[src/rtl/alu_pkg.sv]
// Shared opcode and state encodings for the sequential ALU.
package alu_pkg;

    // Single-cycle opcodes
    localparam logic [3:0] OP_ADD   = 4'b0000;
    localparam logic [3:0] OP_SUB   = 4'b0001;
    localparam logic [3:0] OP_AND   = 4'b0010;
    localparam logic [3:0] OP_OR    = 4'b0011;
    localparam logic [3:0] OP_SLTU  = 4'b0100;
    localparam logic [3:0] OP_SLT   = 4'b0101;
    localparam logic [3:0] OP_XOR   = 4'b0110;

    // Iterative opcodes; the low two bits select the muldiv operation
    localparam logic [3:0] OP_MUL   = 4'b1000;
    localparam logic [3:0] OP_MULHU = 4'b1001;
    localparam logic [3:0] OP_DIVU  = 4'b1010;
    localparam logic [3:0] OP_REMU  = 4'b1011;

    // Handshake FSM states
    localparam logic [1:0] ST_IDLE  = 2'd0;
    localparam logic [1:0] ST_CALC  = 2'd1;
    localparam logic [1:0] ST_DONE  = 2'd2;

    function automatic logic is_iterative(input logic [3:0] op);
        return op[3:2] == 2'b10;
    endfunction

endpackage

[src/rtl/iter_muldiv.sv]
// Iterative unsigned multiply (shift-add) and divide (restoring), one step per cycle.
// op: 00 MUL low, 01 MULHU high, 10 DIVU quotient, 11 REMU remainder.
module iter_muldiv
    import alu_pkg::*;
#(
    parameter int W = 32
) (
    input  logic         clk,
    input  logic         rst_n,
    input  logic         start,
    input  logic [1:0]   op,
    input  logic [W-1:0] a,
    input  logic [W-1:0] b,
    output logic         busy,
    output logic         done,
    output logic [W-1:0] res
);

    localparam int CW = $clog2(W + 1);

    // hi holds the product high half / partial remainder,
    // lo holds the multiplier-then-product low half / dividend-then-quotient.
    logic [W-1:0]  hi_q, hi_d;
    logic [W-1:0]  lo_q, lo_d;
    logic [W-1:0]  b_q, b_d;
    logic [1:0]    op_q, op_d;
    logic [CW-1:0] cnt_q, cnt_d;

    logic [W:0]    sum;
    logic [W:0]    shifted;
    logic          ge;
    logic [W-1:0]  diff;
    logic [W-1:0]  hi_step;
    logic [W-1:0]  lo_step;

    assign busy = (cnt_q != '0);
    assign done = (cnt_q == CW'(1));
    // The final step's value is exposed so the top can capture it on the same edge
    assign res  = op_q[0] ? hi_step : lo_step;

    // One iteration step and operand load on start
    always_comb begin
        hi_d  = hi_q;
        lo_d  = lo_q;
        b_d   = b_q;
        op_d  = op_q;
        cnt_d = cnt_q;

        sum     = {1'b0, hi_q} + (lo_q[0] ? {1'b0, b_q} : '0);
        shifted = {hi_q, lo_q[W-1]};
        ge      = (shifted >= {1'b0, b_q});
        // When ge holds the true difference fits in W bits; with b == 0 the
        // low W bits are exactly the shifted remainder, yielding REMU = a.
        diff    = shifted[W-1:0] - b_q;

        if (op_q[1]) begin
            hi_step = ge ? diff : shifted[W-1:0];
            lo_step = {lo_q[W-2:0], ge};
        end else begin
            hi_step = sum[W:1];
            lo_step = {sum[0], lo_q[W-1:1]};
        end

        if (start) begin
            hi_d  = '0;
            lo_d  = a;
            b_d   = b;
            op_d  = op;
            cnt_d = CW'(W);
        end else if (busy) begin
            hi_d  = hi_step;
            lo_d  = lo_step;
            cnt_d = cnt_q - CW'(1);
        end
    end

    // Iteration registers
    always_ff @(posedge clk or negedge rst_n) begin
        if (!rst_n) begin
            hi_q  <= '0;
            lo_q  <= '0;
            b_q   <= '0;
            op_q  <= '0;
            cnt_q <= '0;
        end else begin
            hi_q  <= hi_d;
            lo_q  <= lo_d;
            b_q   <= b_d;
            op_q  <= op_d;
            cnt_q <= cnt_d;
        end
    end

endmodule

[src/rtl/seq_alu.sv]
// Multi-cycle ALU: single-cycle ops plus iterative MUL/MULHU/DIVU/REMU behind valid/ready.
module seq_alu
    import alu_pkg::*;
#(
    parameter int W = 32
) (
    input  logic         clk,
    input  logic         rst_n,
    input  logic         in_valid,
    output logic         in_ready,
    input  logic [3:0]   AluOpcode,
    input  logic [W-1:0] InputA,
    input  logic [W-1:0] InputB,
    output logic         out_valid,
    input  logic         out_ready,
    output logic [W-1:0] Result,
    output logic         ZeroFlag,
    output logic         NegFlag,
    output logic         IllegalOp
);

    logic [1:0]   state_q, state_d;
    logic [W-1:0] result_q, result_d;
    logic         zero_q, zero_d;
    logic         neg_q, neg_d;
    logic         illegal_q, illegal_d;

    logic         accept;
    logic         iter_op;
    logic         iter_start;
    logic         iter_busy;
    logic         iter_done;
    logic [W-1:0] iter_res;
    logic [W-1:0] alu_res;
    logic         alu_illegal;
    logic         load;
    logic [W-1:0] load_val;
    logic         load_ill;

    assign in_ready   = (state_q == ST_IDLE) || ((state_q == ST_DONE) && out_ready);
    assign accept     = in_valid && in_ready;
    assign iter_op    = is_iterative(AluOpcode);
    assign iter_start = accept && iter_op;

    assign out_valid  = (state_q == ST_DONE);
    assign Result     = result_q;
    assign ZeroFlag   = zero_q;
    assign NegFlag    = neg_q;
    assign IllegalOp  = illegal_q;

    iter_muldiv #(.W(W)) u_muldiv (
        .clk   (clk),
        .rst_n (rst_n),
        .start (iter_start),
        .op    (AluOpcode[1:0]),
        .a     (InputA),
        .b     (InputB),
        .busy  (iter_busy),
        .done  (iter_done),
        .res   (iter_res)
    );

    // Single-cycle datapath on the incoming operands
    always_comb begin
        alu_res     = '0;
        alu_illegal = 1'b0;
        case (AluOpcode)
            OP_ADD:  alu_res = InputA + InputB;
            OP_SUB:  alu_res = InputA - InputB;
            OP_AND:  alu_res = InputA & InputB;
            OP_OR:   alu_res = InputA | InputB;
            OP_SLTU: alu_res = W'(InputA < InputB);
            OP_SLT:  alu_res = W'($signed(InputA) < $signed(InputB));
            OP_XOR:  alu_res = InputA ^ InputB;
            default: alu_illegal = 1'b1;
        endcase
    end

    // Handshake FSM; result and flags change only on entry to DONE
    always_comb begin
        state_d  = state_q;
        load     = 1'b0;
        load_val = alu_res;
        load_ill = alu_illegal;

        case (state_q)
            ST_IDLE: begin
                if (accept) begin
                    state_d = iter_op ? ST_CALC : ST_DONE;
                    load    = !iter_op;
                end
            end
            ST_CALC: begin
                if (iter_done) begin
                    state_d  = ST_DONE;
                    load     = 1'b1;
                    load_val = iter_res;
                    load_ill = 1'b0;
                end
            end
            ST_DONE: begin
                if (out_ready) begin
                    if (accept) begin
                        state_d = iter_op ? ST_CALC : ST_DONE;
                        load    = !iter_op;
                    end else begin
                        state_d = ST_IDLE;
                    end
                end
            end
            default: state_d = ST_IDLE;
        endcase

        result_d  = load ? load_val : result_q;
        zero_d    = load ? (load_val == '0) : zero_q;
        neg_d     = load ? load_val[W-1] : neg_q;
        illegal_d = load ? load_ill : illegal_q;
    end

    // State and output registers
    always_ff @(posedge clk or negedge rst_n) begin
        if (!rst_n) begin
            state_q   <= ST_IDLE;
            result_q  <= '0;
            zero_q    <= 1'b0;
            neg_q     <= 1'b0;
            illegal_q <= 1'b0;
        end else begin
            state_q   <= state_d;
            result_q  <= result_d;
            zero_q    <= zero_d;
            neg_q     <= neg_d;
            illegal_q <= illegal_d;
        end
    end

    // The iteration counter must be running whenever the FSM sits in CALC
    calc_implies_busy: assert property (@(posedge clk) disable iff (!rst_n)
        (state_q == ST_CALC) |-> iter_busy);

endmodule

[config.mk]
export PLATFORM = asap7
export DESIGN_NAME = seq_alu
export DESIGN_NICKNAME = d
export VERILOG_FILES = /design/src/rtl/alu_pkg.sv /design/src/rtl/iter_muldiv.sv /design/src/rtl/seq_alu.sv
export SDC_FILE = /design/constraint.sdc
export NUM_CORES = 1
export LEC_CHECK = 0
export BUFFER_PORTS_ARGS = -buffer_cell BUFx4_ASAP7_75t_R
export CELL_PAD_IN_SITES_DETAIL_PLACEMENT = 0
export CELL_PAD_IN_SITES_GLOBAL_PLACEMENT = 1
export CORE_MARGIN = 2.5
export CORE_UTILIZATION = 45
export CORNER = TC
export CTS_CLUSTER_SIZE = 30
export DETAILED_ROUTE_END_ITERATION = 10
export PLACE_DENSITY_LB_ADDON = 0.08
export SETUP_SLACK_MARGIN = 5.0
export SYNTH_ARGS = -nofsm -noshare
export SYNTH_HDL_FRONTEND = slang
export SYNTH_SLANG_ARGS = --single-unit
[constraint.sdc]
# times in ps, capacitances in fF
create_clock -name clk -period 730 [get_ports clk]
set_clock_uncertainty 5 [all_clocks]
set_input_delay 146 -clock clk [delete_from_list [all_inputs] [get_ports clk]]
set_output_delay 146 -clock clk [all_outputs]
set_load 1 [all_outputs]
==> results of run 1 <==
## synthesized netlist by cell type, types with 10 or more instances
cell type and instances:
BUFx6f 11, XNOR2x2 174, AOI21x1 91, AND3x1 96, AO221x1 50, OR3x1 94, OR4x1 48, AOI211x1 16
BUFx3 24, INVx1 199, OA21x2 154, OAI21x1 49, XOR2x2 35, NAND2x1 143, OA31x2 11, DFFASRHQNx1 140
OR2x2 90, NOR2x1 123, OR5x1 26, OA211x2 78, AND2x2 230, AO31x2 10, OAI22x1 14, AO21x1 252
NOR3x1 24, BUFx2 179, AO22x1 22, AND4x1 42, MAJx2 89, AO32x1 23
## registers in the layout (all words and copies together) (netlist names)
signal and flops:
Result 32, u_muldiv.b_q 32, u_muldiv.hi_q 32, u_muldiv.lo_q 32
u_muldiv.cnt_q 6, state_q 2, u_muldiv.op_q 2, IllegalOp 1
ZeroFlag 1
## through the flow
| stage | instance area [µm²] | hold WS, ps | worst slack (ps) | std cells | power, mW |
|---|---|---|---|---|---|
| 6_report | 330 | 54.5 | 48.0 | 3012 | 3.45 |
| 5_1_grt | 330 | 54.4 | 29.9 | 3012 | 3.56 |
| 4_1_cts | 330 | 53.7 | 47.8 | 3011 | 3.42 |
| 3_5_place_dp | 323 | 54.0 | 18.6 | 2981 | 3.13 |
| 3_3_place_gp | 323 | 53.7 | 20.8 | 2981 | 3.12 |
| 2_1_floorplan | 315 | 51.0 | 7.90 | 2774 | 2.78 |
## worst reg2reg max path, stage delays in order (launching register included)
cell and delay, ps:
DFFASRHQNx1 79, BUFx10 43, INVx1 85, OAI21x1 41, OA221x2 40, OA31x2 29, OA22x2 33, OA31x2 30
OA222x2 36, XNOR2x1 31, OR3x1 34, OA211x2 40, AOI22x1 19, AND5x1 47, AND5x1 39, AO32x2 28
## cell type report
class / instances / area, µm² / share of cell area, %
Multi-Input combinational cell: 2067 / 229 / 69.3
Sequential cell: 140 / 53.1 / 16.1
Timing Repair Buffer: 188 / 19.1 / 5.78
Inverter: 206 / 9.13 / 2.76
Tap cell: 241 / 7.03 / 2.13
Tie cell: 140 / 6.12 / 1.85
Clock buffer: 19 / 5.55 / 1.68
Clock inverter: 11 / 1.30 / 0.393
## cells by family (layout without fill, tap and decap cells)
logic type / count (synthesis) / count (layout) / share of synthesized area [%]
AND/OR/NAND/NOR: 934 / 934 / 28.1
AO/OA/AOI/OAI: 822 / 822 / 30.7
buffers and inverters: 427 / 424 / 8.64
XOR/XNOR: 218 / 218 / 11.4
flip-flops: 140 / 140 / 17.2
adder cells (fa/ha/maj): 93 / 93 / 4.05
other: 1 / 140 / 0.0142
## final timing paths
path                       slack [ps]  cells after the start                 to
min in group asynchronous          69                      1   u_muldiv.hi_q[8]
min                                54                      1         Result[22]
max reg2reg                        48                     15           ZeroFlag
max in group asynchronous         491                      3  u_muldiv.hi_q[30]
min reg2reg                        54                      1         Result[22]
max                                48                     15           ZeroFlag
## layer usage
metal	up-vias	share of wire, %	GRT usage [%]	routed length [µm]
M3	1840	48	22.6	4610
M1	9376	-	-	-
M6	0	0	0	0
M5	0	3.1	2.58	297
M2	14900	39	27.9	3730
M7	-	0	0	0
M4	156	11	3.11	1060
## power groups by stage
stage	clock (mW)	combinational (mW)	sequential [mW]
floorplan	0	2.32	0.465
global placement	0	2.60	0.521
detailed placement	0	2.60	0.523
CTS	0.289	2.62	0.519
global route	0.298	2.73	0.528
finish	0.287	2.64	0.520
==> out/results.ini, run 1 <==
[status]
run_status = complete, but fails checks
violations = slew limit

[clock_tree]
cts_resized = 0
clock_sinks = 140
postCtsSetupRepairBufs = 0
cts_buffers = 17
cts_htree_levels = 4
cts_tree = built
clk_pin_slew_ps = 13
holdBufCountCts = 0
cts_root_buffer = BUFx8
clockBufferDepth = 2
clk_latency_ps = 85

[routing]
detail_route.vias_per_cell = 8.73
vias = 26300
routed_wl_um = 9690
drt_iter0_drc = 698
ant_nets = 0
drc = 0
wire_per_inst_um = 3.22
firstDrtPassIters = 4

[worst_setup_path]
path_buf_inv = 2
cp_data_required_time_ps = 785
critPathLaunchType = register
rr_startpoint = u_muldiv.lo_q[0]
critical_path.max_stage_delay_ps = 79
cp-startpoint = u_muldiv.lo_q[0]
crit_type = reg2reg
worstPathMaxFanout = 64
worstPathCellList = BUFx10, INVx1, OAI21x1, OA221x2, OA31x2, OA22x2, OA31x2, OA222x2, XNOR2x1, OR3x1, OA211x2, AOI22x1, AND5x1, AND5x1, AO32x2
worst_setup_path_end_kind = register
crit_slowest_cell = DFFASRHQNx1
critical_path.top_delay_family = compound AO/OA/AOI/OAI gates
arrival_ps = 737

[cells_and_area]
diodes = 0
syn_to_final_growth_pct = 6.96
nFillCells = 3788
layout_commonest_cell = AO21x1
fin_nets = 2836
final_cell_mix = AO21x1, AND2x2, INVx1
drive_gt1_share_pct = 41.0
utilization_pct = 48.7

[synthesis]
syn_area_um2 = 309
ys_warn_count = 1
syn_inst = 2635
async_flop_share_pct = 100
synth_area_leaders = DFFASRHQNx1, XNOR2x2, AO21x1, AND2x2, OA21x2
synth_top_area_share_pct = 17.2
avgSynthCellArea_um2 = 0.117
ys_seq_elements = 140
ys.flop_type = DFFASRHQNx1
ys_types = 51
yosysSeqAreaShare_pct = 17.2
yosysTopAreaCell = DFFASRHQNx1

[place]
place_congestion = 0.629
post-dp-hpwl_um = 7590
io_buffers = 108

[hold_path]
min-delay-start = Result[22]
hold_class = reg2reg

[power]
clkPwrFrac_pct = 8.3
pwr_density_cell_nw_per_um2 = 10400
power_frac_comb_pct = 76.6
leakage_nw = 250
ir_drop_uv = 3130
switchingPower_mw = 1.57
swShare_pct = 45.4
seqPwrFrac_pct = 15.1
power.internal_mw = 1.88

[timing]
finalHoldViolCount = 0
fmax_ghz = 1.47
min_period_over_period_pct = 93.4
fin_crit_ps = 682
maxSlewViolCount = 6
worst_slew_pin_slew_ps = 322
slew_headroom_pct = -0.610
rsz0062_at_grt = no
setup_tns_ps = 0
setup_viol = 0

[floorplan]
core_area_um2 = 677
initial_core_util_pct = 45.6
die_w_um = 31.2
dieArea_um2 = 973
pin_count = 109
die_h_um = 31.2
rows = 96

[global_routing]
grt_pass1_vias = 22300
grt_overflow_total = 0
grtUsageTotal_pct = 11.6
grt_start_max_net_pins = 115
grt_first_pass_wirelength_um = 13900

[run]
cap_violations = 0

No activity file was read; power rests on OpenSTA's default activity.
==> run 2, diff against run 1 <==
--- a/config.mk
+++ b/config.mk
@@ -13,8 +13,9 @@
 export CORNER = TC
 export CTS_CLUSTER_SIZE = 30
 export DETAILED_ROUTE_END_ITERATION = 10
-export PLACE_DENSITY_LB_ADDON = 0.08
+export PLACE_DENSITY_LB_ADDON = 0.1
 export SETUP_SLACK_MARGIN = 5.0
+export SKIP_CTS_REPAIR_TIMING = 1
 export SYNTH_ARGS = -nofsm -noshare
 export SYNTH_HDL_FRONTEND = slang
 export SYNTH_SLANG_ARGS = --single-unit
==> out/results.ini, run 2 (synthesized netlist as in run 1, its figures left out) <==
[power]
seqPwrFrac_pct = 15.2
swShare_pct = 45.3
ir_drop_uv = 3130
power_frac_comb_pct = 76.4
pwr_density_cell_nw_per_um2 = 10500
leakage_nw = 248
total_power_mw = 3.45
power.internal_mw = 1.88
clkPwrFrac_pct = 8.4
switchingPower_mw = 1.56

[floorplan]
die_h_um = 31.2
dieArea_um2 = 973
pin_count = 109
initial_core_util_pct = 45.6
core_area_um2 = 677
die_w_um = 31.2
rows = 96

[timing]
maxSlewViolCount = 0
slew_headroom_pct = 25.3
rsz0062_at_grt = no
min_period_over_period_pct = 91.2
fin_crit_ps = 666
fmax_ghz = 1.50
finalHoldViolCount = 0
setup_viol = 0
worst_slew_pin_slew_ps = 239
setup_tns_ps = 0

[cells_and_area]
final_cell_mix = AO21x1, AND2x2, INVx1
layout.area.seq_um2 = 53.1
multi_input_area_um2 = 229
diodes = 0
layout_commonest_cell = AO21x1
nFillCells = 3750
syn_to_final_growth_pct = 6.73
drive_gt1_share_pct = 41.0
fin_nets = 2834

[worst_setup_path]
worstPathMaxFanout = 11
regToRegSetupSlack_ps = 64
worstRegToRegCells = 14
cp_data_required_time_ps = 786
critPathLaunchType = register
worst_setup_path_end_kind = register
cp-endpoint = ZeroFlag
rr_startpoint = u_muldiv.hi_q[25]
arrival_ps = 722
crit_type = reg2reg
cp-startpoint = u_muldiv.hi_q[25]
r2r-end = ZeroFlag

[clock_tree]
clockBufferDepth = 2
clk_latency_ps = 88
clk_pin_slew_ps = 14
cts_tree = built
cts_root_buffer = BUFx8
cts_buffers = 17
cts_htree_levels = 4
clock_sinks = 140

[global_routing]
grt_first_pass_wirelength_um = 13800
grt_start_max_net_pins = 105
grt_overflow_total = 0
grt_pass1_vias = 22200
grtUsageTotal_pct = 11.5

[place]
io_buffers = 108
place_congestion = 0.607
post-dp-hpwl_um = 7540

[routing]
ant_nets = 0
routed_wl_um = 9620
firstDrtPassIters = 4
detail_route.vias_per_cell = 8.69
drc = 0
drt_iter0_drc = 740
wire_per_inst_um = 3.19
vias = 26200

[hold_path]
hold_class = reg2reg

[status]
run_status = completed

[run]
cap_violations = 0

[run 2: worst min path at each step]
stage | startpoint | endpoint | slack (ps) | cells past startpoint
after floorplan | Result[11] | Result[11] | 51 | 1
after global placement | Result[9] | Result[9] | 54 | 1
after detailed placement | Result[22] | Result[22] | 55 | 1
after CTS | Result[22] | Result[22] | 54 | 1
after global routing | Result[9] | Result[9] | 57 | 1
final | Result[9] | Result[9] | 54 | 1
[run 2: metal layers]
metal	routed length [µm]	vias up	global-route usage, %
M2	3710	14800	27.6
M3	4590	1823	22.5
M4	1040	144	3.14
M7	0	-	0
M6	0	0	0
M5	281	0	2.51
M1	-	9373	-
[run 2: metrics by stage]
step | std cells | cell area (µm²) | util [%] | hold WS (ps) | setup slack, ps
3_3_place_gp | 2980 | 323 | 47.6 | 53.9 | 25.0
4_1_cts | 3012 | 329 | 48.6 | 54.4 | 65.0
2_1_floorplan | 2774 | 315 | - | 51.0 | 7.90
3_5_place_dp | 2980 | 323 | 47.6 | 54.6 | 23.0
6_report | 3012 | 329 | 48.6 | 53.9 | 64.1
5_1_grt | 3012 | 329 | 48.6 | 56.6 | 43.8
[run 2: power groups by stage]
stage / Combinational [mW] / Clock, mW / Sequential, mW
2_1_floorplan: 2.32 / 0 / 0.465
3_3_place_gp: 2.59 / 0 / 0.527
3_5_place_dp: 2.60 / 0 / 0.529
4_1_cts: 2.61 / 0.292 / 0.524
5_1_grt: 2.72 / 0.301 / 0.534
6_report: 2.63 / 0.289 / 0.525
[run 2: area by class of cell]
| class | count | area share (%) |
|---|---|---|
| tie cells | 140 | 1.86 |
| clock buffers | 21 | 1.74 |
| multi-input cells | 2067 | 69.5 |
| flip-flops and latches | 140 | 16.1 |
| inverters | 206 | 2.77 |
| well taps | 241 | 2.13 |
| clock inverters | 11 | 0.323 |
| repair buffers | 186 | 5.59 |
[run 2: critical path: stages, from the launching register on]
cell	delay, ps
DFFASRHQNx1	96
INVx1	46
AO22x1	39
AO32x1	39
AO211x2	30
OAI21x1	48
AND2x2	47
AO33x2	34
AOI211x1	16
AOI221x1	46
AND4x1	40
AND5x1	41
AND5x1	38
AND5x1	39
AO32x2	28
==> run 3, diff against run 2 <==
--- a/config.mk
+++ b/config.mk
@@ -11,6 +11,7 @@
 export CORE_MARGIN = 2.5
 export CORE_UTILIZATION = 45
 export CORNER = TC
+export CTS_BUF_LIST = BUFx4_ASAP7_75t_R
 export CTS_CLUSTER_SIZE = 30
 export DETAILED_ROUTE_END_ITERATION = 10
 export PLACE_DENSITY_LB_ADDON = 0.1
==> out/results.ini, run 3 (synthesized netlist as in run 1, its figures left out) <==
[hold_path]
hold_depth = 1
min-delay-start = Result[9]
hold_class = reg2reg

[global_routing]
grt_start_max_net_pins = 105
grt_pass1_vias = 22200
grt_first_pass_wirelength_um = 13800
grt_overflow_total = 0
grtUsageTotal_pct = 11.5

[power]
ir_drop_uv = 2890
pwr_density_cell_nw_per_um2 = 10200
leakage_nw = 242

[routing]
drt_iter0_drc = 737
ant_nets = 0
wire_per_inst_um = 3.19
vias = 26300
routed_wl_um = 9600
firstDrtPassIters = 4
detail_route.vias_per_cell = 8.72
drc = 0

[worst_setup_path]
rr_startpoint = u_muldiv.hi_q[20]
arrival_ps = 731
critPathLaunchType = register
crit_type = reg2reg
worst_setup_path_end_kind = register
worstRegToRegCells = 15
cpMostUsedCell = AND5x1
worstPathMaxFanout = 14
cp_data_required_time_ps = 793
worstPathCellList = INVx1, AO22x1, OA211x2, NOR3x1, NAND3x1, OAI21x1, NAND2x1, BUFx3, AND3x1, OR4x1, AND4x1, AND5x1, AND5x1, AND5x1, AO32x2
cp-startpoint = u_muldiv.hi_q[20]
crit_slowest_cell = DFFASRHQNx1
critical_path.max_stage_delay_ps = 105

[timing]
fmax_ghz = 1.50
fin_crit_ps = 668
min_period_over_period_pct = 91.5
setup_viol = 0
finalHoldViolCount = 0
maxSlewViolCount = 0
slew_headroom_pct = 26.8
rsz0062_at_grt = no
worst_slew_pin_slew_ps = 234
setup_tns_ps = 0

[clock_tree]
clk_pin_slew_ps = 29
clockBufferDepth = 2
clk_latency_ps = 86
cts_root_buffer = BUFx4
cts_tree = built
cts_htree_levels = 4
clock_sinks = 140
cts_buffers = 17

[status]
run_status = completed

[floorplan]
core_area_um2 = 677
rows = 96
pin_count = 109
die_h_um = 31.2
initial_core_util_pct = 45.6
dieArea_um2 = 973
die_w_um = 31.2

[cells_and_area]
diodes = 0
layout_commonest_cell = AO21x1
nFillCells = 3772
drive_gt1_share_pct = 41.0
fin_nets = 2834
layout.cells.non_filler = 3012
syn_to_final_growth_pct = 5.55
final_cell_mix = AO21x1, AND2x2, INVx1

[place]
place_congestion = 0.607
post-dp-hpwl_um = 7540
io_buffers = 108
placed_cells = 2980

[run]
cap_violations = 0

==> run 3: cell count changes in the layout (fill, tap and decap cells not counted) <==
cell	before	now
BUFx8	1	0
BUFx16f	16	0
INVx2	8	9
BUFx4	108	128
BUFx2	3	0
BUFx10	3	2
==> run 3: area by class of cell <==
| cell class | count | area [µm²] | area share (%) |
|---|---|---|---|
| multi-input cells | 2067 | 229 | 70.3 |
| clock inverters | 12 | 1.12 | 0.345 |
| flip-flops and latches | 140 | 53.1 | 16.3 |
| clock buffers | 20 | 2.04 | 0.626 |
| inverters | 206 | 9.13 | 2.80 |
| tie cells | 140 | 6.12 | 1.88 |
| repair buffers | 186 | 18.4 | 5.66 |
| well taps | 241 | 7.03 | 2.16 |
==> run 3: worst paths after layout <==
path / to / slack, ps
setup / recovery: ZeroFlag / 62
hold / removal: Result[9] / 53
setup reg to reg: ZeroFlag / 62
hold reg to reg: Result[9] / 53
max in group asynchronous: state_q[0] / 484
min in group asynchronous: u_muldiv.b_q[7] / 81
==> run 3: routing by layer <==
layer  track usage, %  wire length (µm)
M5               2.45               273
M6             0.0249                 2
M3               22.6              4590
M7                  0                 0
M4               2.95              1010
M2               27.6              3730
==> run 3: through the flow <==
step / worst slack [ps] / hold WS, ps / total power [mW] / cell area, µm² / utilization [%]
final: 62.4 / 53.1 / 3.31 / 326 / 48.1
after global routing: 47.3 / 56.1 / 3.42 / 326 / 48.1
after CTS: 68.5 / 53.9 / 3.29 / 326 / 48.1
after detailed placement: 23.0 / 54.6 / 3.13 / 323 / 47.6
after global placement: 25.0 / 53.9 / 3.12 / 323 / 47.6
after floorplan: 7.90 / 51.0 / 2.78 / 315 / -
==> run 3: critical path: cells and delay by family, from the launching register on <==
family                 cells  cell delay, ps
AO/OA/AOI/OAI              4             129
buffers and inverters      2             105
flip-flops                 1             105
AND/OR/NAND/NOR            9             295
==> run 3: power by group <==
group / internal [mW] / switching (mW)
clock network: 0.0575 / 0.0983
logic: 1.32 / 1.31
registers: 0.386 / 0.136
total: 1.77 / 1.54
